The PDK used here is ASAP7 with modified .lib files: the timing, capacitance and power values were changed, while the .lef, .gds and wire RC files are unchanged. All results below are for the modified .lib, and differ from what the original PDK gives.

$ cat src/rtl/gyro_tilt_ctrl.sv
// gyro_tilt_ctrl
// Sequencer for the gyro tilt integration path. It paces reads from the gyro
// read FSM at a fixed sample period and calibrates a per-axis zero-rate bias
// after reset or a re-zero request. It then delivers bias-corrected, saturated
// rates to the tilt integrator, each with a one-cycle int_en strobe.
//
// Build option:
//   GYRO_DEADBAND_EN - when defined, any corrected axis with |v| <= DEADBAND
//                      is forced to 0 before it is registered into d*.
//                      When undefined, the corrected value passes through
//                      unchanged.
module gyro_tilt_ctrl #(
  parameter int SAMPLE_DIV = 100000,  // CLK cycles per sample tick, >= 4
  parameter int CAL_LOG2   = 4,       // log2 of the calibration sample count
  parameter int TIMEOUT    = 4096,    // max cycles rd_req waits for rd_ack
  parameter int DEADBAND   = 8        // deadband magnitude in raw LSBs
) (
  input  logic               CLK,
  input  logic               RST,
  input  logic               ZERO,
  output logic               rd_req,
  input  logic               rd_ack,
  input  logic signed [15:0] raw_dx,
  input  logic signed [15:0] raw_dy,
  input  logic signed [15:0] raw_dz,
  output logic signed [15:0] dx,
  output logic signed [15:0] dy,
  output logic signed [15:0] dz,
  output logic               int_en,
  output logic               int_clr,
  output logic               cal_done,
  output logic               err
);

  localparam int TICK_W = $clog2(SAMPLE_DIV);
  localparam int TO_W   = $clog2(TIMEOUT + 1);
  localparam int ACC_W  = 16 + CAL_LOG2;
  localparam int CNT_W  = CAL_LOG2 + 1;

  localparam logic [TICK_W-1:0] TICK_LAST = TICK_W'(SAMPLE_DIV - 1);
  localparam logic [TO_W-1:0]   TO_LAST   = TO_W'(TIMEOUT - 1);
  localparam logic [CNT_W-1:0]  CAL_N     = CNT_W'(1 << CAL_LOG2);

  localparam logic signed [15:0] DB_POS = 16'(DEADBAND);
  localparam logic signed [15:0] DB_NEG = -DB_POS;

`ifdef GYRO_DEADBAND_EN
  localparam bit DB_EN = 1'b1;
`else
  localparam bit DB_EN = 1'b0;
`endif

  typedef enum logic [2:0] {
    CLR,
    CAL_WAIT,
    CAL_REQ,
    RUN_WAIT,
    RUN_REQ
  } state_t;

  // Clamp a 17-bit difference into the signed 16-bit output range.
  function automatic logic signed [15:0] sat16(input logic signed [16:0] v);
    if (v > 17'sd32767) begin
      return 16'sh7FFF;
    end else if (v < -17'sd32768) begin
      return 16'sh8000;
    end else begin
      return 16'(v);
    end
  endfunction

  // Optional deadband applied after saturation; folds away when disabled.
  function automatic logic signed [15:0] shape(input logic signed [15:0] v);
    if (DB_EN && (v <= DB_POS) && (v >= DB_NEG)) begin
      return '0;
    end else begin
      return v;
    end
  endfunction

  // Registered state
  state_t                    state_q, state_d;
  logic [TICK_W-1:0]         tick_cnt_q, tick_cnt_d;
  logic [TO_W-1:0]           req_cnt_q, req_cnt_d;
  logic [CNT_W-1:0]          cal_cnt_q, cal_cnt_d;
  logic signed [ACC_W-1:0]   acc_q [3];
  logic signed [ACC_W-1:0]   acc_d [3];
  logic signed [15:0]        bias_q [3];
  logic signed [15:0]        bias_d [3];
  logic signed [15:0]        d_q [3];
  logic signed [15:0]        d_d [3];
  logic                      int_en_q, int_en_d;
  logic                      cal_done_q, cal_done_d;
  logic                      err_q, err_d;

  // Combinational helpers
  logic                      tick;
  logic                      timeout;
  logic signed [15:0]        raw [3];
  logic signed [15:0]        corr [3];

  assign raw[0] = raw_dx;
  assign raw[1] = raw_dy;
  assign raw[2] = raw_dz;

  assign tick    = (tick_cnt_q == TICK_LAST);
  assign timeout = (req_cnt_q == TO_LAST);

  // Free-running sample-period counter; ZERO deliberately leaves it alone.
  always_comb begin
    if (tick) begin
      tick_cnt_d = '0;
    end else begin
      tick_cnt_d = tick_cnt_q + TICK_W'(1);
    end
  end

  // Bias-corrected, saturated (and optionally deadbanded) rate per axis.
  always_comb begin
    for (int a = 0; a < 3; a++) begin
      corr[a] = shape(sat16(17'(raw[a]) - 17'(bias_q[a])));
    end
  end

  // Next-state and datapath update for the sequencer.
  always_comb begin
    // NOTE: every signal written here gets a default first so that no path
    // leaves it unassigned, which would otherwise infer a latch.
    state_d    = state_q;
    req_cnt_d  = '0;
    cal_cnt_d  = cal_cnt_q;
    acc_d      = acc_q;
    bias_d     = bias_q;
    d_d        = d_q;
    int_en_d   = 1'b0;
    cal_done_d = cal_done_q;
    err_d      = err_q;

    unique case (state_q)
      CLR: begin
        for (int a = 0; a < 3; a++) begin
          acc_d[a] = '0;
        end
        cal_cnt_d = '0;
        state_d   = CAL_WAIT;
      end

      CAL_WAIT: begin
        if (tick) begin
          state_d = CAL_REQ;
        end
      end

      CAL_REQ: begin
        if (rd_ack) begin
          for (int a = 0; a < 3; a++) begin
            acc_d[a] = acc_q[a] + ACC_W'(raw[a]);
          end
          cal_cnt_d = cal_cnt_q + CNT_W'(1);
          if (cal_cnt_d == CAL_N) begin
            for (int a = 0; a < 3; a++) begin
              bias_d[a] = 16'(acc_d[a] >>> CAL_LOG2);
            end
            cal_done_d = 1'b1;
            state_d    = RUN_WAIT;
          end else begin
            state_d = CAL_WAIT;
          end
        end else if (timeout) begin
          err_d   = 1'b1;
          state_d = CAL_WAIT;
        end else begin
          req_cnt_d = req_cnt_q + TO_W'(1);
        end
      end

      RUN_WAIT: begin
        if (tick) begin
          state_d = RUN_REQ;
        end
      end

      RUN_REQ: begin
        if (rd_ack) begin
          d_d      = corr;
          int_en_d = 1'b1;
          state_d  = RUN_WAIT;
        end else if (timeout) begin
          err_d   = 1'b1;
          state_d = RUN_WAIT;
        end else begin
          req_cnt_d = req_cnt_q + TO_W'(1);
        end
      end

      default: begin
        state_d = CLR;
      end
    endcase

    // Re-zero overrides whatever the FSM decided this cycle, including an ack
    // that lands in the same cycle: the sample is discarded.
    if (ZERO) begin
      state_d    = CLR;
      req_cnt_d  = '0;
      cal_cnt_d  = cal_cnt_q;
      acc_d      = acc_q;
      bias_d     = bias_q;
      d_d        = d_q;
      int_en_d   = 1'b0;
      cal_done_d = 1'b0;
      err_d      = 1'b0;
    end
  end

  // State registers with synchronous, active-high reset.
  always_ff @(posedge CLK) begin
    // NOTE: sequential state uses non-blocking assignments only, so every
    // flop samples the pre-edge values regardless of statement order.
    if (RST) begin
      state_q    <= CLR;
      tick_cnt_q <= '0;
      req_cnt_q  <= '0;
      cal_cnt_q  <= '0;
      for (int a = 0; a < 3; a++) begin
        acc_q[a]  <= '0;
        bias_q[a] <= '0;
        d_q[a]    <= '0;
      end
      int_en_q   <= 1'b0;
      cal_done_q <= 1'b0;
      err_q      <= 1'b0;
    end else begin
      state_q    <= state_d;
      tick_cnt_q <= tick_cnt_d;
      req_cnt_q  <= req_cnt_d;
      cal_cnt_q  <= cal_cnt_d;
      acc_q      <= acc_d;
      bias_q     <= bias_d;
      d_q        <= d_d;
      int_en_q   <= int_en_d;
      cal_done_q <= cal_done_d;
      err_q      <= err_d;
    end
  end

  // Outputs: request and clear are decoded from state, the rest are flops.
  assign rd_req   = (state_q == CAL_REQ) || (state_q == RUN_REQ);
  assign int_clr  = (state_q == CLR);
  assign int_en   = int_en_q;
  assign cal_done = cal_done_q;
  assign err      = err_q;
  assign dx       = d_q[0];
  assign dy       = d_q[1];
  assign dz       = d_q[2];

endmodule

$ cat config.mk
export PLATFORM = asap7
export DESIGN_NAME = gyro_tilt_ctrl
export DESIGN_NICKNAME = d
export VERILOG_FILES = /design/src/rtl/gyro_tilt_ctrl.sv
export SDC_FILE = /design/constraint.sdc
export NUM_CORES = 1
export LEC_CHECK = 0
export BC_NLDM_LIB_FILES = /design/modified/asap7sc7p5t_AO_RVT_FF_nldm_211120.lib /design/modified/asap7sc7p5t_INVBUF_RVT_FF_nldm_220122.lib /design/modified/asap7sc7p5t_OA_RVT_FF_nldm_211120.lib /design/modified/asap7sc7p5t_SIMPLE_RVT_FF_nldm_211120.lib /design/modified/asap7sc7p5t_SEQ_RVT_FF_nldm_220123.lib
export BUFFER_PORTS_ARGS = -buffer_cell BUFx4_ASAP7_75t_R
export CORE_MARGIN = 1
export CORE_UTILIZATION = 47
export CORNER = BC
export CTS_CLUSTER_DIAMETER = 15
export DETAILED_ROUTE_END_ITERATION = 8
export PLACE_DENSITY = 0.68
export SYNTH_ARGS = -nofsm -noshare
export SYNTH_HDL_FRONTEND = slang
export SYNTH_SLANG_ARGS = --single-unit
$ cat constraint.sdc
# times in ps, capacitances in fF
create_clock -name CLK -period 360 [get_ports CLK]
set_input_delay 36 -clock CLK [delete_from_list [all_inputs] [get_ports CLK]]
set_output_delay 36 -clock CLK [all_outputs]
set_load 1 [all_outputs]
$ cat asap7_excerpts/config.mk
# Some lines of asap7/config.mk
# A value set with ?= is a default, which the design's own settings replace.
export DONT_USE_CELLS          = *x1p*_ASAP7* *xp*_ASAP7*
export DONT_USE_CELLS          += SDF* ICG*
export PLACE_DENSITY ?= 0.60
export MIN_ROUTING_LAYER       ?= M2
export MIN_CLK_ROUTING_LAYER   ?= M4
export MAX_ROUTING_LAYER       ?= M7
$ cat asap7_excerpts/tech.lef
# Some lines of asap7/lef/asap7_tech_1x_201209.lef
LAYER M2
  TYPE ROUTING ;
  DIRECTION HORIZONTAL ;
  WIDTH 0.018 ;
  PITCH 0.045 0.036 ;
END M2
LAYER M3
  TYPE ROUTING ;
  DIRECTION VERTICAL ;
  PITCH 0.036 ;
  WIDTH 0.018 ;
END M3
LAYER M4
  TYPE ROUTING ;
  DIRECTION HORIZONTAL ;
  PITCH 0.048 ;
  WIDTH 0.024 ;
END M4
LAYER M5
  TYPE ROUTING ;
  DIRECTION VERTICAL ;
  PITCH 0.048 ;
  WIDTH 0.024 ;
END M5
LAYER M6
  TYPE ROUTING ;
  DIRECTION HORIZONTAL ;
  PITCH 0.064 ;
  WIDTH 0.032 ;
END M6
LAYER M7
  TYPE ROUTING ;
  DIRECTION VERTICAL ;
  PITCH 0.064 ;
  WIDTH 0.032 ;
  TYPE ROUTING ;
  DIRECTION VERTICAL ;
END M7
# Some lines of asap7/lef/asap7sc7p5t_28_R_1x_220121a.lef
SITE asap7sc7p5t
  CLASS CORE ;
  SIZE 0.054 BY 0.270 ;
END asap7sc7p5t
$ cat asap7_excerpts/setRC.tcl
# Some lines of asap7/setRC.tcl
# Resistance in kohm and capacitance in fF, per um of wire. Final timing uses extracted values instead.
set_layer_rc -layer M2 -resistance 4.62311E-02 -capacitance 1.84542E-01
set_layer_rc -layer M3 -resistance 3.63251E-02 -capacitance 1.53955E-01
set_layer_rc -layer M4 -resistance 2.03083E-02 -capacitance 1.89434E-01
set_layer_rc -layer M5 -resistance 1.93005E-02 -capacitance 1.71593E-01
set_layer_rc -layer M6 -resistance 1.18619E-02 -capacitance 1.76146E-01
set_layer_rc -layer M7 -resistance 1.25311E-02 -capacitance 1.47030E-01
set_wire_rc -signal -resistance 3.23151E-02 -capacitance 1.73323E-01
set_wire_rc -clock -resistance 5.13971E-02 -capacitance 1.44549E-01
$ cat asap7_excerpts/modified/cells.lib
/* modified .lib: these are not the original PDK's values */
/* Excerpt of the modified library that the flow read. It holds, for a selection of cell families,
   the type with the most instances after synthesis of run 1. Some cells of the worst setup path
   after layout of run 1 are included. Some of that path's arcs have their delay table, with only
   the index points near the path's slews and loads. Of an arc's conditions, only those that set its
   delay on the path are kept. The other tables are samples, cut to their first index points. Units
   and nominal conditions, the same in each file, are given once. Other cells, attributes and tables
   are omitted. */
/* /design/modified/asap7sc7p5t_AO_RVT_FF_nldm_211120.lib (modified) */
library (asap7sc7p5t_AO_RVT_FF_nldm_211120) {
  delay_model : table_lookup;
  capacitive_load_unit (1,ff);
  leakage_power_unit : "1pW";
  time_unit : "1ps";
  voltage_unit : "1V";
  input_threshold_pct_fall : 50;
  input_threshold_pct_rise : 50;
  nom_voltage : 0.77;
  output_threshold_pct_fall : 50;
  output_threshold_pct_rise : 50;
  slew_lower_threshold_pct_fall : 10;
  slew_lower_threshold_pct_rise : 10;
  slew_upper_threshold_pct_fall : 90;
  slew_upper_threshold_pct_rise : 90;
  lu_table_template (delay_template_7x7_x1) {
    variable_1 : input_net_transition;
    variable_2 : total_output_net_capacitance;
  }
  cell (AO21x1_ASAP7_75t_R) {
    area : 0.08748;
    leakage_power () {
      value : 54.9501;
    }
    pin (Y) {
      direction : output;
      function : "(A1 * A2) + (B)";
      timing () {
        related_pin : "A1";
        timing_sense : positive_unate;
        timing_type : combinational;
        cell_rise (delay_template_7x7_x1) {
          index_1 ("5, 10");
          index_2 ("0.72, 1.44");
          values ( \
            "6.52192, 7.72507", \
            "6.9863, 8.19142" \
          );
        }
      }
    }
    pin (A1) {
      direction : input;
      capacitance : 0.508407;
      rise_capacitance : 0.508407;
      fall_capacitance : 0.50151;
    }
    pin (A2) {
      direction : input;
      capacitance : 0.520022;
      rise_capacitance : 0.520022;
      fall_capacitance : 0.519881;
    }
    pin (B) {
      direction : input;
      capacitance : 0.52026;
      rise_capacitance : 0.513991;
      fall_capacitance : 0.52026;
    }
  }
}
/* /design/modified/asap7sc7p5t_INVBUF_RVT_FF_nldm_220122.lib (modified) */
library (asap7sc7p5t_INVBUF_RVT_FF_nldm_211120) {
  lu_table_template (delay_template_7x7_x1) {
    variable_1 : input_net_transition;
    variable_2 : total_output_net_capacitance;
  }
  cell (BUFx2_ASAP7_75t_R) {
    area : 0.0729;
    leakage_power () {
      value : 73.9318;
    }
    pin (Y) {
      direction : output;
      function : "A";
      timing () {
        related_pin : "A";
        timing_sense : positive_unate;
        timing_type : combinational;
        cell_rise (delay_template_7x7_x1) {
          index_1 ("5, 10, 20");
          index_2 ("1.44, 2.88");
          values ( \
            "6.67316, 7.87582", \
            "7.475, 8.67459", \
            "8.896, 10.0881" \
          );
        }
      }
    }
    pin (A) {
      direction : input;
      capacitance : 0.455863;
      rise_capacitance : 0.455863;
      fall_capacitance : 0.455598;
    }
  }
  cell (INVx1_ASAP7_75t_R) {
    area : 0.04374;
    leakage_power () {
      value : 32.6162;
    }
    pin (Y) {
      direction : output;
      function : "!A";
      timing () {
        related_pin : "A";
        timing_sense : negative_unate;
        timing_type : combinational;
        cell_rise (delay_template_7x7_x1) {
          index_1 ("5, 10, 20");
          index_2 ("0.72, 1.44, 2.88");
          values ( \
            "4.94214, 6.82132, 10.5011", \
            "6.34855, 8.42151, 12.0847", \
            "8.33889, 11.0924, 15.4313" \
          );
        }
      }
    }
    pin (A) {
      direction : input;
      capacitance : 0.799948;
      rise_capacitance : 0.799903;
      fall_capacitance : 0.799948;
    }
  }
}
/* /design/modified/asap7sc7p5t_OA_RVT_FF_nldm_211120.lib (modified) */
library (asap7sc7p5t_OA_RVT_FF_nldm_211120) {
  lu_table_template (delay_template_7x7_x1) {
    variable_1 : input_net_transition;
    variable_2 : total_output_net_capacitance;
  }
  power_lut_template (power_template_7x7_x1) {
    variable_1 : input_transition_time;
    variable_2 : total_output_net_capacitance;
  }
  cell (OA211x2_ASAP7_75t_R) {
    area : 0.11664;
    leakage_power () {
      value : 82.4025;
    }
    pin (Y) {
      direction : output;
      function : "(A1 * B * C) + (A2 * B * C)";
      timing () {
        related_pin : "A1";
        timing_sense : positive_unate;
        timing_type : combinational;
        cell_rise (delay_template_7x7_x1) {
          index_1 ("5, 10, 20");
          index_2 ("1.44, 2.88");
          values ( \
            "10.841, 12.4564", \
            "11.6361, 13.1978", \
            "13.1668, 14.7664" \
          );
        }
      }
      internal_power () {
        related_pin : "C";
        when : "(!A1 * A2 * B)";
        rise_power (power_template_7x7_x1) {
          index_1 ("5, 10");
          index_2 ("1.44, 2.88, 5.76");
          values ( \
            "0.176566, 0.181182, 0.188286", \
            "0.174928, 0.179388, 0.186554" \
          );
        }
      }
    }
    pin (A1) {
      direction : input;
      capacitance : 0.568224;
      rise_capacitance : 0.563471;
      fall_capacitance : 0.568224;
    }
    pin (A2) {
      direction : input;
      capacitance : 0.59894;
      rise_capacitance : 0.59857;
      fall_capacitance : 0.59894;
    }
    pin (B) {
      direction : input;
      capacitance : 0.458868;
      rise_capacitance : 0.458868;
      fall_capacitance : 0.451806;
    }
    pin (C) {
      direction : input;
      capacitance : 0.469624;
      rise_capacitance : 0.469624;
      fall_capacitance : 0.461099;
    }
  }
}
/* /design/modified/asap7sc7p5t_SIMPLE_RVT_FF_nldm_211120.lib (modified) */
library (asap7sc7p5t_SIMPLE_RVT_FF_nldm_250407) {
  lu_table_template (delay_template_7x7) {
    variable_1 : input_net_transition;
    variable_2 : total_output_net_capacitance;
  }
  power_lut_template (power_template_7x7) {
    variable_1 : input_transition_time;
    variable_2 : total_output_net_capacitance;
  }
  cell (AND2x2_ASAP7_75t_R) {
    area : 0.08748;
    cell_leakage_power : 68.5421;
    leakage_power () {
      value : 68.5421;
    }
    pin (Y) {
      direction : output;
      function : "(A * B)";
      timing () {
        related_pin : "B";
        timing_sense : positive_unate;
        timing_type : combinational;
        cell_fall (delay_template_7x7) {
          index_1 ("5, 10, 20");
          index_2 ("1.44, 2.88");
          values ( \
            "7.93976, 9.21838", \
            "8.87575, 10.1545", \
            "10.6987, 11.9687" \
          );
        }
      }
    }
    pin (A) {
      direction : input;
      capacitance : 0.548561;
      rise_capacitance : 0.548561;
      fall_capacitance : 0.537609;
    }
    pin (B) {
      direction : input;
      capacitance : 0.559701;
      rise_capacitance : 0.558855;
      fall_capacitance : 0.559701;
    }
  }
  cell (MAJx2_ASAP7_75t_R) {
    area : 0.13122;
    cell_leakage_power : 82.0775;
    leakage_power () {
      value : 82.0775;
    }
    pin (Y) {
      direction : output;
      function : "(A * B) + (A * C) + (B * C)";
      timing () {
        related_pin : "A";
        timing_sense : positive_unate;
        timing_type : combinational;
        cell_rise (delay_template_7x7) {
          index_1 ("5, 10, 20");
          index_2 ("1.44, 2.88, 5.76");
          values ( \
            "13.899, 16.0494, 19.728", \
            "15.107, 17.254, 20.9237", \
            "17.4966, 19.6372, 23.2983" \
          );
        }
      }
    }
    pin (A) {
      direction : input;
      capacitance : 0.547874;
      rise_capacitance : 0.547874;
      fall_capacitance : 0.54762;
    }
    pin (B) {
      direction : input;
      capacitance : 1.03808;
      rise_capacitance : 1.02891;
      fall_capacitance : 1.03808;
    }
    pin (C) {
      direction : input;
      capacitance : 0.89396;
      rise_capacitance : 0.891843;
      fall_capacitance : 0.89396;
    }
  }
  cell (NAND2x1_ASAP7_75t_R) {
    area : 0.08748;
    cell_leakage_power : 54.7671;
    leakage_power () {
      value : 54.7671;
    }
    pin (Y) {
      direction : output;
      function : "(!A) + (!B)";
      timing () {
        related_pin : "A";
        timing_sense : negative_unate;
        timing_type : combinational;
        cell_rise (delay_template_7x7) {
          index_1 ("5, 10, 20");
          index_2 ("0.72, 1.44, 2.88");
          values ( \
            "5.11826, 6.43975, 9.00854", \
            "6.20003, 7.52941, 10.1157", \
            "8.11424, 9.69599, 12.3842" \
          );
        }
      }
    }
    pin (A) {
      direction : input;
      capacitance : 0.938713;
      rise_capacitance : 0.938713;
      fall_capacitance : 0.90942;
    }
    pin (B) {
      direction : input;
      capacitance : 0.940078;
      rise_capacitance : 0.938678;
      fall_capacitance : 0.940078;
    }
  }
  cell (NOR2x1_ASAP7_75t_R) {
    area : 0.08748;
    cell_leakage_power : 42.6618;
    leakage_power () {
      value : 42.6618;
    }
    pin (Y) {
      direction : output;
      function : "(!A * !B)";
      timing () {
        related_pin : "A";
        timing_sense : negative_unate;
        timing_type : combinational;
        cell_rise (delay_template_7x7) {
          index_1 ("5, 10, 20");
          index_2 ("0.72, 1.44, 2.88");
          values ( \
            "5.07968, 6.49394, 9.26006", \
            "5.9921, 7.4515, 10.2315", \
            "7.16759, 8.9076, 11.9966" \
          );
        }
      }
    }
    pin (A) {
      direction : input;
      capacitance : 1.11123;
      rise_capacitance : 1.07381;
      fall_capacitance : 1.11123;
    }
    pin (B) {
      direction : input;
      capacitance : 1.12627;
      rise_capacitance : 1.12627;
      fall_capacitance : 1.12427;
    }
  }
  cell (OR2x2_ASAP7_75t_R) {
    area : 0.08748;
    pin (Y) {
      direction : output;
      function : "(A) + (B)";
      timing () {
        related_pin : "B";
        timing_sense : positive_unate;
        timing_type : combinational;
        cell_fall (delay_template_7x7) {
          index_1 ("10, 20");
          index_2 ("1.44, 2.88");
          values ( \
            "15.5898, 17.7472", \
            "18.2555, 20.4009" \
          );
        }
      }
    }
    pin (A) {
      direction : input;
      capacitance : 0.465036;
      rise_capacitance : 0.454824;
      fall_capacitance : 0.465036;
    }
    pin (B) {
      direction : input;
      capacitance : 0.463354;
      rise_capacitance : 0.463354;
      fall_capacitance : 0.462892;
    }
  }
  cell (OR2x6_ASAP7_75t_R) {
    area : 0.17496;
    pin (Y) {
      direction : output;
      function : "(A) + (B)";
      timing () {
        related_pin : "B";
        timing_sense : positive_unate;
        timing_type : combinational;
        cell_fall (delay_template_7x7) {
          index_1 ("5, 10, 20, 40");
          index_2 ("2.88, 5.76");
          values ( \
            "16.1704, 17.9472", \
            "17.2341, 19.0102", \
            "19.2797, 21.0517", \
            "22.6513, 24.4742" \
          );
        }
      }
    }
    pin (A) {
      direction : input;
      capacitance : 0.901498;
      rise_capacitance : 0.901498;
      fall_capacitance : 0.900761;
    }
    pin (B) {
      direction : input;
      capacitance : 0.89765;
      rise_capacitance : 0.87753;
      fall_capacitance : 0.89765;
    }
  }
  cell (OR3x1_ASAP7_75t_R) {
    area : 0.08748;
    cell_leakage_power : 81.5435;
    leakage_power () {
      value : 81.5435;
    }
    pin (Y) {
      direction : output;
      function : "(A) + (B) + (C)";
    }
    pin (A) {
      direction : input;
      capacitance : 0.529493;
      rise_capacitance : 0.529493;
      fall_capacitance : 0.528498;
    }
    pin (B) {
      direction : input;
      capacitance : 0.496681;
      rise_capacitance : 0.487183;
      fall_capacitance : 0.496681;
    }
    pin (C) {
      direction : input;
      capacitance : 0.523477;
      rise_capacitance : 0.512862;
      fall_capacitance : 0.523477;
    }
  }
  cell (OR3x2_ASAP7_75t_R) {
    area : 0.10206;
    pin (Y) {
      direction : output;
      function : "(A) + (B) + (C)";
      timing () {
        related_pin : "C";
        timing_sense : positive_unate;
        timing_type : combinational;
        cell_fall (delay_template_7x7) {
          index_1 ("5, 10, 20, 40");
          index_2 ("1.44, 2.88, 5.76");
          values ( \
            "21.4968, 24.0698, 28.2196", \
            "22.2849, 24.8531, 29.0019", \
            "23.7802, 26.3451, 30.5", \
            "26.3807, 29, 33.2141" \
          );
        }
      }
    }
    pin (A) {
      direction : input;
      capacitance : 0.530203;
      rise_capacitance : 0.530203;
      fall_capacitance : 0.529364;
    }
    pin (B) {
      direction : input;
      capacitance : 0.496639;
      rise_capacitance : 0.487047;
      fall_capacitance : 0.496639;
    }
    pin (C) {
      direction : input;
      capacitance : 0.52116;
      rise_capacitance : 0.510598;
      fall_capacitance : 0.52116;
    }
  }
  cell (XNOR2x1_ASAP7_75t_R) {
    area : 0.17496;
    pin (Y) {
      direction : output;
      function : "(A * B) + (!A * !B)";
      timing () {
        related_pin : "B";
        timing_sense : positive_unate;
        timing_type : combinational;
        when : "A";
        cell_fall (delay_template_7x7) {
          index_1 ("5, 10, 20");
          index_2 ("0.72, 1.44, 2.88");
          values ( \
            "9.5988, 10.9058, 13.2816", \
            "10.8577, 12.1579, 14.5305", \
            "13.0829, 14.3829, 16.7566" \
          );
        }
      }
    }
    pin (A) {
      direction : input;
      capacitance : 1.96703;
      rise_capacitance : 1.9148;
      fall_capacitance : 1.96703;
    }
    pin (B) {
      direction : input;
      capacitance : 1.98811;
      rise_capacitance : 1.97139;
      fall_capacitance : 1.98811;
    }
  }
  cell (XNOR2x2_ASAP7_75t_R) {
    area : 0.16038;
    cell_leakage_power : 129.667;
    leakage_power () {
      value : 129.667;
    }
    pin (Y) {
      direction : output;
      function : "(A * B) + (!A * !B)";
      internal_power () {
        related_pin : "B";
        rise_power (power_template_7x7) {
          index_1 ("5, 10, 20");
          index_2 ("1.44, 2.88");
          values ( \
            "0.871257, 0.885006", \
            "0.862934, 0.87586", \
            "0.857888, 0.871073" \
          );
        }
      }
    }
    pin (A) {
      direction : input;
      capacitance : 1.26622;
      rise_capacitance : 1.25872;
      fall_capacitance : 1.26622;
    }
    pin (B) {
      direction : input;
      capacitance : 1.18678;
      rise_capacitance : 1.18678;
      fall_capacitance : 1.07431;
    }
  }
}
/* /design/modified/asap7sc7p5t_SEQ_RVT_FF_nldm_220123.lib (modified) */
library (asap7sc7p5t_SEQ_RVT_FF_nldm_220123) {
  lu_table_template (delay_template_7x7) {
    variable_1 : input_net_transition;
    variable_2 : total_output_net_capacitance;
  }
  power_lut_template (passive_power_template_7x1) {
    variable_1 : input_transition_time;
  }
  cell (DFFHQNx1_ASAP7_75t_R) {
    area : 0.2916;
    leakage_power () {
      value : 76.856;
    }
    pin (QN) {
      direction : output;
      function : "IQN";
      timing () {
        related_pin : "CLK";
        timing_sense : non_unate;
        timing_type : rising_edge;
        cell_fall (delay_template_7x7) {
          index_1 ("5, 10");
          index_2 ("2.88, 5.76, 11.52");
          values ( \
            "26.6019, 32.2723, 41.73", \
            "27.5808, 33.2506, 42.6988" \
          );
        }
      }
    }
    pin (CLK) {
      direction : input;
      capacitance : 0.589871;
      rise_capacitance : 0.584717;
      fall_capacitance : 0.589871;
      internal_power () {
        when : "(!D * !QN)";
        fall_power (passive_power_template_7x1) {
          index_1 ("5, 10, 20");
          values ( \
            "0.496358, 0.492351, 0.488785" \
          );
        }
      }
    }
    pin (D) {
      direction : input;
      capacitance : 0.702125;
      rise_capacitance : 0.702125;
      fall_capacitance : 0.699759;
    }
    ff (IQN,IQNN) {
      clocked_on : "CLK";
      next_state : "!D";
    }
  }
}
(results with the modified .lib)
== Word level (Yosys, flattened, before mapping) ==
Index checks and enable logic that the tools add are counted.

* Bits in latches: 0
* Output and inout bits: 53
* RAM bits: 0
* Bits in registers: 197
* Logic and storage cells: 80
* Bits of input ports: 52
* Memories: 0
* Memory bits (read-only): 0

* Equality and inequality tests: 12
* Divide/modulo/power cells: 0
* $mul: 0
* $lt $le $gt $ge: 6
* Reductions and logical operators: 14
* Add/sub/neg operators: 9
* Mux-type cells: 19
* Shift-type cells: 0
* Bitwise operators: 4

{| class="wikitable"
|+ Operators by type and width
! operator !! count
|-
| $pmux W60 S2 || 1
|-
| $mux W16 || 6
|-
| $add A20 B16 Y20 || 3
|-
| $mux W60 || 1
|-
| $gt A17 B16 Y1 const B || 3
|-
| $lt A17 B16 Y1 const B || 3
|-
| $sub A16 B16 Y17 || 3
|-
| $mux W3 || 6
|-
| $add A17 B1 Y17 const B || 1
|-
| $eq A17 B17 Y1 const B || 1
|-
| $pmux W3 S5 || 1
|-
| $add A13 B1 Y13 const B || 1
|-
| $eq A13 B12 Y1 const B || 1
|-
| $reduce_and A3 Y1 || 4
|-
| $pmux W5 S2 || 1
|-
| $reduce_and A4 Y1 || 2
|-
| $eq A3 B2 Y1 const B || 2
|-
| $ne A2 B2 Y1 const B || 3
|-
| $ne A3 B3 Y1 const B || 2
|-
| $reduce_or A2 Y1 || 3
|-
| $add A5 B1 Y5 const B || 1
|-
| $eq A5 B5 Y1 const B || 1
|-
| $mux W5 || 1
|-
| $reduce_or A5 Y1 || 1
|-
| 9 further kinds || 12
|}

== Longest topological paths before layout ==
Gate-level depths: netlist of run 1.

* Depth after elaboration: 5
* Gate-level depth with buffers: 15
* Gate-level depth less buffers: 13

== Least setup slack after synthesis of run 1 ==
OpenSTA, ideal clock, no wires.

* Kind: register to register
* Start point: register tick_cnt_q[3]
* End point: register tick_cnt_q[16]
* Path buffers: 0
* Data required time: 350.6 ps
* Arrival time: 227.4 ps
* Setup time: 9.4 ps
* Stages on the path, launching flop included: 11
* Path slack: 123.2 ps
* Clock period less this slack: 236.8 ps
* Path through: DFFHQNx1 OR5x1 OR3x2 OR3x2 OR2x6 OR3x2 OR2x2 OR3x2 OR2x2 XNOR2x1 AND2x2

* Cells in the longest elaborated chain, start to end: 2
* Elaborated cells between the ends (all ways): 3
* Those cells by class: 1 x add/sub; 1 x eq/ne; 1 x reduce/logical

{| class="wikitable"
|+ RTL lines
! what !! line !! source
|-
| start, declared || 83 || <nowiki>logic [TICK_W-1:0] tick_cnt_q, tick_cnt_d;</nowiki>
|-
| start signal, assigned || 235 || <nowiki>tick_cnt_q <= tick_cnt_d;</nowiki>
|-
| parallel branches: the longest is 2 deep, another holds $add A17 B1 Y17 || -- ||
|}

Several ways; the timed one is not identified.
A chain may end at the register's enable or synchronous reset.

== Worst setup path in the final report of run 1 ==
Same ends and word-level chain as after synthesis.

== The excerpt's cells in the synthesized netlist of run 1 ==
{| class="wikitable"
|+ Cells by type
! cell !! count !! area (µm²)
|-
| DFFHQNx1 || 197 || 57.445
|-
| INVx1 || 197 || 8.617
|-
| BUFx2 || 129 || 9.404
|-
| AND2x2 || 119 || 10.410
|-
| XNOR2x2 || 111 || 17.802
|-
| OA211x2 || 108 || 12.597
|-
| AO21x1 || 98 || 8.573
|-
| NAND2x1 || 83 || 7.261
|-
| MAJx2 || 71 || 9.317
|-
| OR3x1 || 57 || 4.986
|-
| NOR2x1 || 45 || 3.937
|-
| OR2x2 || 35 || 3.062
|-
| OR3x2 || 4 || 0.408
|-
| OR2x6 || 1 || 0.175
|-
| XNOR2x1 || 1 || 0.175
|-
| types not in the excerpt (28) || 410 || 52.750
|-
| all cells || 1666 || 206.919
|}

== Worst setup path after layout of run 1, arc by arc ==
With extracted wires. A load is pins plus wire; the timer also models wire resistance, so a delay can differ from the table's value at that load.

* Kind: register to register
* Launch clock arrival: 30.9 ps

{| class="wikitable"
|+ Arc by arc
! cell !! arc !! edge in and out !! wire delay to the input (ps) !! input transition (ps) !! fanout !! load capacitance (fF) !! cell delay (ps)
|-
| DFFHQNx1 || CLK to QN || rise to fall || 0.0 || 6.9 || 3 || 3.21 || 27.5
|-
| OR5x1 || D to Y || fall to fall || 0.3 || 17.3 || 5 || 3.37 || 37.7
|-
| OR3x2 || C to Y || fall to fall || 0.3 || 22.7 || 4 || 3.77 || 27.9
|-
| OR3x2 || C to Y || fall to fall || 0.2 || 14.7 || 3 || 2.54 || 24.9
|-
| OR2x6 || B to Y || fall to fall || 0.1 || 11.6 || 4 || 3.84 || 18.0
|-
| OR3x2 || C to Y || fall to fall || 0.3 || 8.1 || 4 || 2.75 || 24.2
|-
| OR2x2 || B to Y || fall to fall || 0.2 || 12.1 || 3 || 2.41 || 17.5
|-
| OR3x2 || C to Y || fall to fall || 0.2 || 9.4 || 3 || 2.23 || 23.5
|-
| OR2x2 || B to Y || fall to fall || 0.1 || 10.8 || 2 || 2.73 || 17.6
|-
| XNOR2x1 || B to Y || fall to fall || 0.3 || 10.1 || 1 || 0.61 || 10.7
|-
| AND2x2 || B to Y || fall to fall || 0.0 || 6.4 || 1 || 0.82 || 7.6
|}

* Arrival time: 270.2 ps
* Data required time: 387.2 ps
* Path slack: 117.0 ps

(results with the modified .lib)
==> results of run 1 <==
-- critical path, cell delays in order, from the launching register on --
cell,delay (ps)
DFFHQNx1,28
OR5x1,38
OR3x2,28
OR3x2,25
OR2x6,18
OR3x2,24
OR2x2,18
OR3x2,24
OR2x2,18
XNOR2x1,11
AND2x2,8
-- Yosys cell counts (all sizes together) (47+ instances only) --
master,instances
MAJ,71
OA211,108
OAI21,54
OR3,62
AND3,71
XOR2,68
BUF,131
AO21,98
NAND2,83
OA21,47
INV,197
XNOR2,112
DFFHQN,197
AND2,119
-- worst max-delay path by stage --
stage,to,slack (ps),depth (start not counted),from
2_1_floorplan,tick_cnt_q[16],123,10,tick_cnt_q[3]
3_3_place_gp,dz[14],116,13,raw_dz[1]
3_5_place_dp,dz[14],115,13,raw_dz[1]
4_1_cts,tick_cnt_q[16],117,10,tick_cnt_q[3]
5_1_grt,tick_cnt_q[16],112,10,tick_cnt_q[0]
6_report,tick_cnt_q[16],117,10,tick_cnt_q[3]
-- sequential cells by signal, summed over array words and instances (netlist names), 3 cells and up --
| register | count |
|---|---|
| dz | 16 |
| req_cnt_q | 13 |
| state_q | 3 |
| cal_cnt_q | 5 |
| dx | 16 |
| dy | 16 |
| acc_q | 60 |
| bias_q | 48 |
| tick_cnt_q | 17 |
-- final cells by class --
class	count	area share (%)
Multi-Input combinational cell	1141	60.2
Tap cell	154	2.06
Sequential cell	197	26.3
Clock buffer	20	1.81
Clock inverter	12	0.428
Inverter	197	3.96
Timing Repair Buffer	112	5.22
-- kinds of logic after synthesis --
family	after synthesis	synth area share, %
buffers and inverters	328	8.81
DFF	197	27.8
xor gates and xnor gates	180	14.0
and+or+nand+nor	449	19.5
AOI/OAI and AO/OA	432	24.5
adders and majority gates	80	5.39
-- layer usage --
metal  vias to the layer above  GRT usage (%)  routed length [um]  share of wire, %
M2                        7881           22.3                1700                42
M6                           0              0                   0                 0
M3                         570           18.2                1940                48
M1                        5600              -                   -                 -
M5                           0           2.32                  94               2.3
M7                           -              0                   0                 0
M4                          77           2.52                 284               7.1
-- power breakdown --
group / switching [mW] / internal [mW] / leakage (nW)
Clock: 0.345 / 0.262 / 3.85
Sequential: 0.0213 / 0.581 / 16.6
Combinational: 0.175 / 0.136 / 96.0
Total: 0.541 / 0.979 / 116
==> impl_metrics.ini, run 1 <==
[status]
status = complete, no violations

[grt]
grt-ovfl-total = 0
grt_pass1_wl_um = 6410
grt_start_max_net_pins = 58
grt_usage_pct = 9.30
grt_pass1_vias = 12800

[cells_and_area]
layout_common_cells = DFFHQNx1 (197), INVx1 (196), AND2x2 (119)
multi_input_comb_area_um2 = 131
n_antenna_cell = 0
final_common_cell = DFFHQNx1
regArea_um2 = 57.4
nNetsFinal = 1727
fill_cells = 2271
layout-drive-gt1-share_pct = 43.2
fin_util_pct = 50.1
fin_cells = 1833
syn2layout_area_growth_pct = 5.38
stdcell_area_um2 = 218

[placed_design]
placed_area_um2 = 213
place.gp.congestion = 0.545
dp.cells = 1801
hpwl_um = 2920
io_buffers = 104
dp_slack_ps = 115

[sta]
fmax_ghz = 4.11
finalSetupViolCount = 0
finClkSkew_ps = 3.65
finalCriticalPeriod_ps = 243
tightest_slew_ps = 127
slew_headroom_pct = 60.2
rsz0062_at_grt = false
fin_crit_sh_pct = 67.5
whs_ps = 17.3
hold_viol = 0
setup_tns_ps = 0
finalMaxSlewViolations = 0
setup_ws_ps = 117

[clocking]
cts_resized = 0
cts_root_buf = BUFx4
htreeDepth = 4
clock-sinks = 197
clk_pin_slew_ps = 7
postCtsSetupBuffers = 0
max-clock-path-buffers = 2
clk_latency_ps = 33
cts_tree = done
cts_buffers = 17
ctsHoldBuffers = 0

[die]
die_h_um = 23.0
die_x_um = 23.0
start_util_pct = 47.5
rows = 77
ios = 105
core_area_um2 = 436
die_area_um2 = 528

[yosys]
syn_nets = 1727
syn_area_um2 = 207
async_reset_ff_share_pct = 0
netlist_instances = 1666
synth_top_cell_by_area = DFFHQNx1
synth-seq-cells = 197
ys_types = 43
avgSynthCellArea_um2 = 0.124
ys_top_cells_by_area = DFFHQNx1 (28%), XNOR2x2 (8.6%), OA211x2 (6.1%), XOR2x2 (5.3%), AND2x2 (5.0%)
ys.flop_type = DFFHQNx1
ys_seq_area_share_pct = 27.8
yosysWarnings = 1
synth_top_area_share_pct = 27.8

[job]
drv_cap = 0

[worst_setup_path]
cp-end-kind = flip-flop
crit_arrival_ps = 270
cp-start-kind = flip-flop
worstSetupPathType = reg -> reg
regToRegEndpoint = tick_cnt_q[16]
r2r_setup_slack_ps = 117
r2r_cells = 10
timing.rr.start = tick_cnt_q[3]
path_max_fanout = 5
crit_required_ps = 387

[pwr]
ir_worst_vdd_v = 0.00374
p_leak_nw = 116
p_total_mw = 1.52
p_per_area_nw_per_um2 = 6970

[worst_hold_path]
hold_end = cal_cnt_q[4]
hold_depth = 2
hp-start = RST
min_path_type = in -> reg

[drt]
via_count = 14100
first_pass_iters = 4
drt-initial-drc-count = 333
post_drt_wl_per_cell_um = 2.20
antenna_left = 0
drt-total-wl_um = 4030
viasPerCell = 7.71
drc = 0
Note: power is estimated with default switching activity, not from simulation.
==> inputs of run 2 (changes only) <==
--- a/config.mk
+++ b/config.mk
@@ -5,6 +5,7 @@
 export SDC_FILE = /design/constraint.sdc
 export NUM_CORES = 1
 export LEC_CHECK = 0
+export ABC_AREA = 1
 export BC_NLDM_LIB_FILES = /design/modified/asap7sc7p5t_AO_RVT_FF_nldm_211120.lib /design/modified/asap7sc7p5t_INVBUF_RVT_FF_nldm_220122.lib /design/modified/asap7sc7p5t_OA_RVT_FF_nldm_211120.lib /design/modified/asap7sc7p5t_SIMPLE_RVT_FF_nldm_211120.lib /design/modified/asap7sc7p5t_SEQ_RVT_FF_nldm_220123.lib
 export BUFFER_PORTS_ARGS = -buffer_cell BUFx4_ASAP7_75t_R
 export CORE_MARGIN = 1
==> constraint.sdc (replaced) <==
# times in ps, capacitances in fF
create_clock -name CLK -period 230 [get_ports CLK]
set_input_delay 23 -clock CLK [delete_from_list [all_inputs] [get_ports CLK]]
set_output_delay 23 -clock CLK [all_outputs]
set_load 1 [all_outputs]
(results with the modified .lib)
==> impl_metrics.ini, run 2 <==
[cells_and_area]
nNetsFinal = 2175
layout-drive-gt1-share_pct = 24.8
largest_reg_flops = 60
stdcell_area_um2 = 253
syn2layout_area_growth_pct = 6.66
final_common_cell = INVx1
top_regs = acc_q: 60 flops, bias_q: 48 flops, tick_cnt_q: 17 flops
fill_cells = 2623
registers.top_by_ff_count = acc_q
n_antenna_cell = 0
layout_common_cells = INVx1 (294), AOI21x1 (259), NAND2x1 (212)
fin_util_pct = 51.1

[pwr]
swShare_pct = 36.6
combPwrFrac_pct = 20.3
internal_power_mw = 1.68
p_per_area_nw_per_um2 = 10400
p_total_mw = 2.65
clkPwrFrac_pct = 45.5
p_leak_nw = 123
p_switching_uw = 969
ir_worst_vdd_v = 0.00496
power_frac_seq_pct = 34.2

[worst_setup_path]
cp-end-kind = flip-flop
cp-start-kind = flip-flop
crit_required_ps = 250
worstSetupPathType = reg -> reg
crit_arrival_ps = 188
path_max_fanout = 15

[die]
core_area_um2 = 496
die_area_um2 = 599
start_util_pct = 47.9
rows = 82
die_h_um = 24.5
ios = 105
die_x_um = 24.5

[grt]
grt_pass1_vias = 15300
grt_pass1_wl_um = 7470
grt-ovfl-total = 0
grt_usage_pct = 9.66
grt_start_max_net_pins = 82

[placed_design]
place.gp.congestion = 0.587
hpwl_um = 3700
placed_area_um2 = 246
io_buffers = 104

[clocking]
cts_root_buf = BUFx8
clock-sinks = 197
max-clock-path-buffers = 2
cts_resized = 0
clk_latency_ps = 31
clk_pin_slew_ps = 11
cts_buffers = 17
ctsHoldBuffers = 0
htreeDepth = 4
postCtsSetupBuffers = 0
cts_tree = done

[drt]
antenna_left = 0
wirelength_m2_um = 1900
via_count = 16400
viasPerCell = 7.15
m4_length_um = 321
first_pass_iters = 4
drt-initial-drc-count = 233
drc = 0
post_drt_wl_per_cell_um = 2.04
wl_m3_um = 2330
drt-total-wl_um = 4670

[yosys]
yosysWarnings = 1
avgSynthCellArea_um2 = 0.114
async_reset_ff_share_pct = 0
synth_most_common_cell = INVx1
synth_common_cells = INVx1 (294), AOI21x1 (259), NAND2x1 (212)
ys_seq_area_share_pct = 24.2
ys_types = 33
netlist_instances = 2085
synth_top_cell_by_area = DFFHQNx1
ys.flop_type = DFFHQNx1
synth_top_area_share_pct = 24.2
syn_nets = 2146
synth-seq-cells = 197
ys_top_cells_by_area = DFFHQNx1 (24%), AOI21x1 (13%), NAND2x1 (7.8%), NOR2x1 (7.2%), AO21x1 (6.8%)
syn_area_um2 = 238

[sta]
rsz0062_at_grt = false
setup_tns_ps = 0
slew_headroom_pct = 61.9
finalMaxSlewViolations = 0
finClkSkew_ps = 4.75
finalCriticalPeriod_ps = 167
finalSetupViolCount = 0
tightest_slew_ps = 122
hold_viol = 0
fin_crit_sh_pct = 72.8
fmax_ghz = 5.97

[status]
status = complete, no violations

[job]
drv_cap = 0

[worst_hold_path]
min_path_type = in -> reg
==> run 2: cells by family (layout without fill, tap and decap cells) <==
logic type,Yosys count,after routing,synth area share [%]
AO/OA/AOI/OAI,689,689,32.3
AND/OR/NAND/NOR,642,642,24.2
buffers and inverters,405,447,8.94
flip-flops,197,197,24.2
XOR/XNOR,140,140,9.47
adder cells (fa/ha/maj),12,12,0.939
==> run 2: final cells by class <==
class	instances	area, um^2	area share (%)
Clock inverter	12	1.81	0.713
Tap cell	164	4.78	1.89
Sequential cell	197	57.4	22.7
Clock buffer	20	5.66	2.23
Timing Repair Buffer	114	11.5	4.56
Inverter	301	13.3	5.24
Multi-Input combinational cell	1483	159	62.7
==> run 2: stage by stage <==
stage | hold WS (ps) | setup WS (ps) | cells
floorplan | 22.0 | 60.7 | 2085
global placement | 22.9 | 61.2 | 2259
detailed placement | 22.8 | 61.0 | 2259
CTS | 3.89 | 67.1 | 2291
global route | 0.327 | 55.1 | 2291
finish | 1.95 | 62.5 | 2291
==> run 2: layer usage <==
layer | vias up | share of wire [%] | GRT usage (%)
M6 | 0 | 0 | 0
M7 | - | 0 | 0
M4 | 112 | 6.9 | 2.14
M2 | 8979 | 41 | 22.6
M5 | 0 | 2.6 | 2.35
M3 | 556 | 50 | 19.8
M1 | 6743 | - | -
==> run 2: worst max-delay path, stage by stage, from the launching register on <==
cell and delay (ps):
DFFHQNx1 27, XOR2x2 21, AND2x2 11, INVx1 6
OA21x2 9, OAI21x1 4, AOI21x1 11, INVx1 10
FAx1 26, OA21x2 22, AOI21x1 6
==> run 2: path summary, 6_finish.rpt <==
| check | from | depth (start not counted) | slack [ps] | end |
|---|---|---|---|---|
| worst min-delay path | rd_ack | 3 | 2 | state_q[1] |
| worst max register to register | bias_q[29] | 10 | 63 | dy[11] |
| worst max-delay path | bias_q[29] | 10 | 63 | dy[11] |
| worst min register to register | tick_cnt_q[11] | 1 | 23 | tick_cnt_q[11] |
==> run 2: power groups by stage <==
| stage | registers [mW] | clock network [mW] | logic (mW) |
|---|---|---|---|
| global route | 0.903 | 1.26 | 0.566 |
| CTS | 0.907 | 1.22 | 0.539 |
| detailed placement | 0.922 | 0 | 0.538 |
| finish | 0.904 | 1.20 | 0.537 |
| floorplan | 0.920 | 0 | 0.470 |
| global placement | 0.922 | 0 | 0.535 |
==> inputs of run 3 (changes only) <==
--- a/config.mk
+++ b/config.mk
@@ -13,7 +13,7 @@
 export CORNER = BC
 export CTS_CLUSTER_DIAMETER = 15
 export DETAILED_ROUTE_END_ITERATION = 8
-export PLACE_DENSITY = 0.68
+export PLACE_DENSITY = 0.71
 export SYNTH_ARGS = -nofsm -noshare
 export SYNTH_HDL_FRONTEND = slang
 export SYNTH_SLANG_ARGS = --single-unit
==> constraint.sdc (replaced) <==
# times in ps, capacitances in fF
create_clock -name CLK -period 137 [get_ports CLK]
set_input_delay 13.7 -clock CLK [delete_from_list [all_inputs] [get_ports CLK]]
set_output_delay 13.7 -clock CLK [all_outputs]
set_load 1 [all_outputs]
(results with the modified .lib)
==> impl_metrics.ini, run 3 (synthesized netlist as in run 2, its figures left out) <==
[cells_and_area]
fin_cells = 2533
final_common_cell = INVx1
syn2layout_area_growth_pct = 16.5
registers.top_by_ff_count = acc_q
largest_reg_flops = 60
n_antenna_cell = 0
top_regs = acc_q: 60 flops, bias_q: 48 flops, tick_cnt_q: 17 flops
nNetsFinal = 2418
layout-drive-gt1-share_pct = 33.0
layout_common_cells = INVx1 (288), AOI21x1 (259), BUFx3 (235)

[drt]
drt-total-wl_um = 4840
first_pass_iters = 3
post_drt_wl_per_cell_um = 1.91
antenna_left = 0
viasPerCell = 6.94
drc = 0
via_count = 17600
drt-initial-drc-count = 240

[pwr]
ir_worst_vdd_v = 0.00889
p_total_mw = 4.65
p_per_area_nw_per_um2 = 16800
p_leak_nw = 145

[placed_design]
dp_slack_ps = -2.35
dp.cells = 2478
place.gp.congestion = 0.568
hpwl_um = 3860
io_buffers = 104

[sta]
fin_crit_sh_pct = 103
finalCriticalPeriod_ps = 141
finClkSkew_ps = 6.23
fmax_ghz = 7.11
rsz0062_at_grt = true
finalMaxSlewViolations = 0
tightest_slew_ps = 66.9
setup_ws_ps = -3.74
finalSetupViolCount = 37
slew_headroom_pct = 79.1
hold_viol = 0

[status]
violations = negative setup slack
status = finished with violations

[grt]
grt_start_max_net_pins = 44
grt_usage_pct = 10.1
grt-ovfl-total = 0
grt_pass1_wl_um = 7890
grt_pass1_vias = 16800

[worst_setup_path]
worstSetupPathType = reg -> reg
cp-start-kind = flip-flop
critPathTopFamily = buffers and inverters
crit_required_ps = 160
cp-end-kind = flip-flop
cp_cell_sequence = INVx1 -> NAND2x1 -> INVx1 -> FAx1 -> INVx1 -> NAND3x1 -> AOI21x1 -> AOI21x1 -> BUFx3 -> OAI21x1 -> AOI211x1 -> BUFx3 -> OAI21x1 -> AOI21x1
cpMaxStageDelayCell = DFFHQNx1
path_max_fanout = 4
crit_buf_inv = 5
crit_arrival_ps = 163
crit_path_max_incr_delay_ps = 22

[clocking]
htreeDepth = 4
clock-sinks = 197
cts_buffers = 17
clk_latency_ps = 32
max-clock-path-buffers = 2
cts_tree = done
cts_root_buf = BUFx8
clk_pin_slew_ps = 7

[die]
ios = 105
rows = 82
die_h_um = 24.5
die_x_um = 24.5
core_area_um2 = 496
start_util_pct = 47.9
die_area_um2 = 599

[job]
drv_cap = 0

[worst_hold_path]
min_path_type = in -> reg
==> run 3: cell types whose count changed in the layout (fill, tap and decap cells not counted), sizes merged <==
cell and delta:
BUF +240, CKINVDC +2
==> run 3: worst register-to-register path: cells and delay by family (launching register included) <==
kind	cells	stage delay (ps)
buf+inv	5	42
flops	1	22
simple gates	2	15
fa+ha+maj	1	15
compound gates	6	36
==> run 3: power by group <==
part | leakage, nW | switching, mW | internal [mW] | total, mW
clock | 5.90 | 1.12 | 0.968 | 2.09
combinational | 123 | 0.628 | 0.422 | 1.05
sequential | 16.6 | 0.0107 | 1.50 | 1.51
total | 145 | 1.76 | 2.89 | 4.65
==> run 3: final cells by class <==
type,instances,area [um^2]
sequential,197,57.4
clock inverter,14,2.52
clock buffer,17,5.31
multi-input combinational,1483,160
timing repair buffer,357,33.4
inverter,301,13.4
tap,164,4.78
fill,2565,219
==> run 3: worst paths after layout <==
kind                   from              to  slack [ps]  cells after the start
min reg2reg  tick_cnt_q[11]  tick_cnt_q[11]          23                      1
max reg2reg        acc_q[0]       acc_q[12]          -4                     14
min               raw_dx[0]           dx[0]           2                      5
max                acc_q[0]       acc_q[12]          -4                     14
==> run 3: metal layers <==
layer	share of wire, %	track usage (%)	vias to the layer above	wire length (um)
M1	-	-	7226	-
M2	40	23.3	9635	1940
M3	51	21.4	641	2450
M4	7.3	2.38	75	352
M5	2.1	2.08	0	104
M6	0	0	0	0
M7	0	0	-	0
==> run 3: what timing repair did <==
item | CTS | global route
endpoints found under the setup margin | 34 | 65
hold buffers | 6 | 0
setup buffers | 7 | 11
pin swaps | 26 | 55
resized for setup | 1 | 2
endpoints found under the hold margin | 8 | 0
==> run 3: metrics by stage <==
stage / instance area (um^2) / utilization [%] / hold WS [ps] / setup TNS, ps
after detailed placement: 267 / 53.8 / 23.0 / -52.6
after global placement: 267 / 53.8 / 22.7 / -7.47
after global routing: 277 / 55.8 / 0.214 / -337
after CTS: 276 / 55.6 / 1.87 / -36.7
after floorplan: 239 / - / 14.5 / -378
final: 277 / 55.8 / 2.20 / -76.9
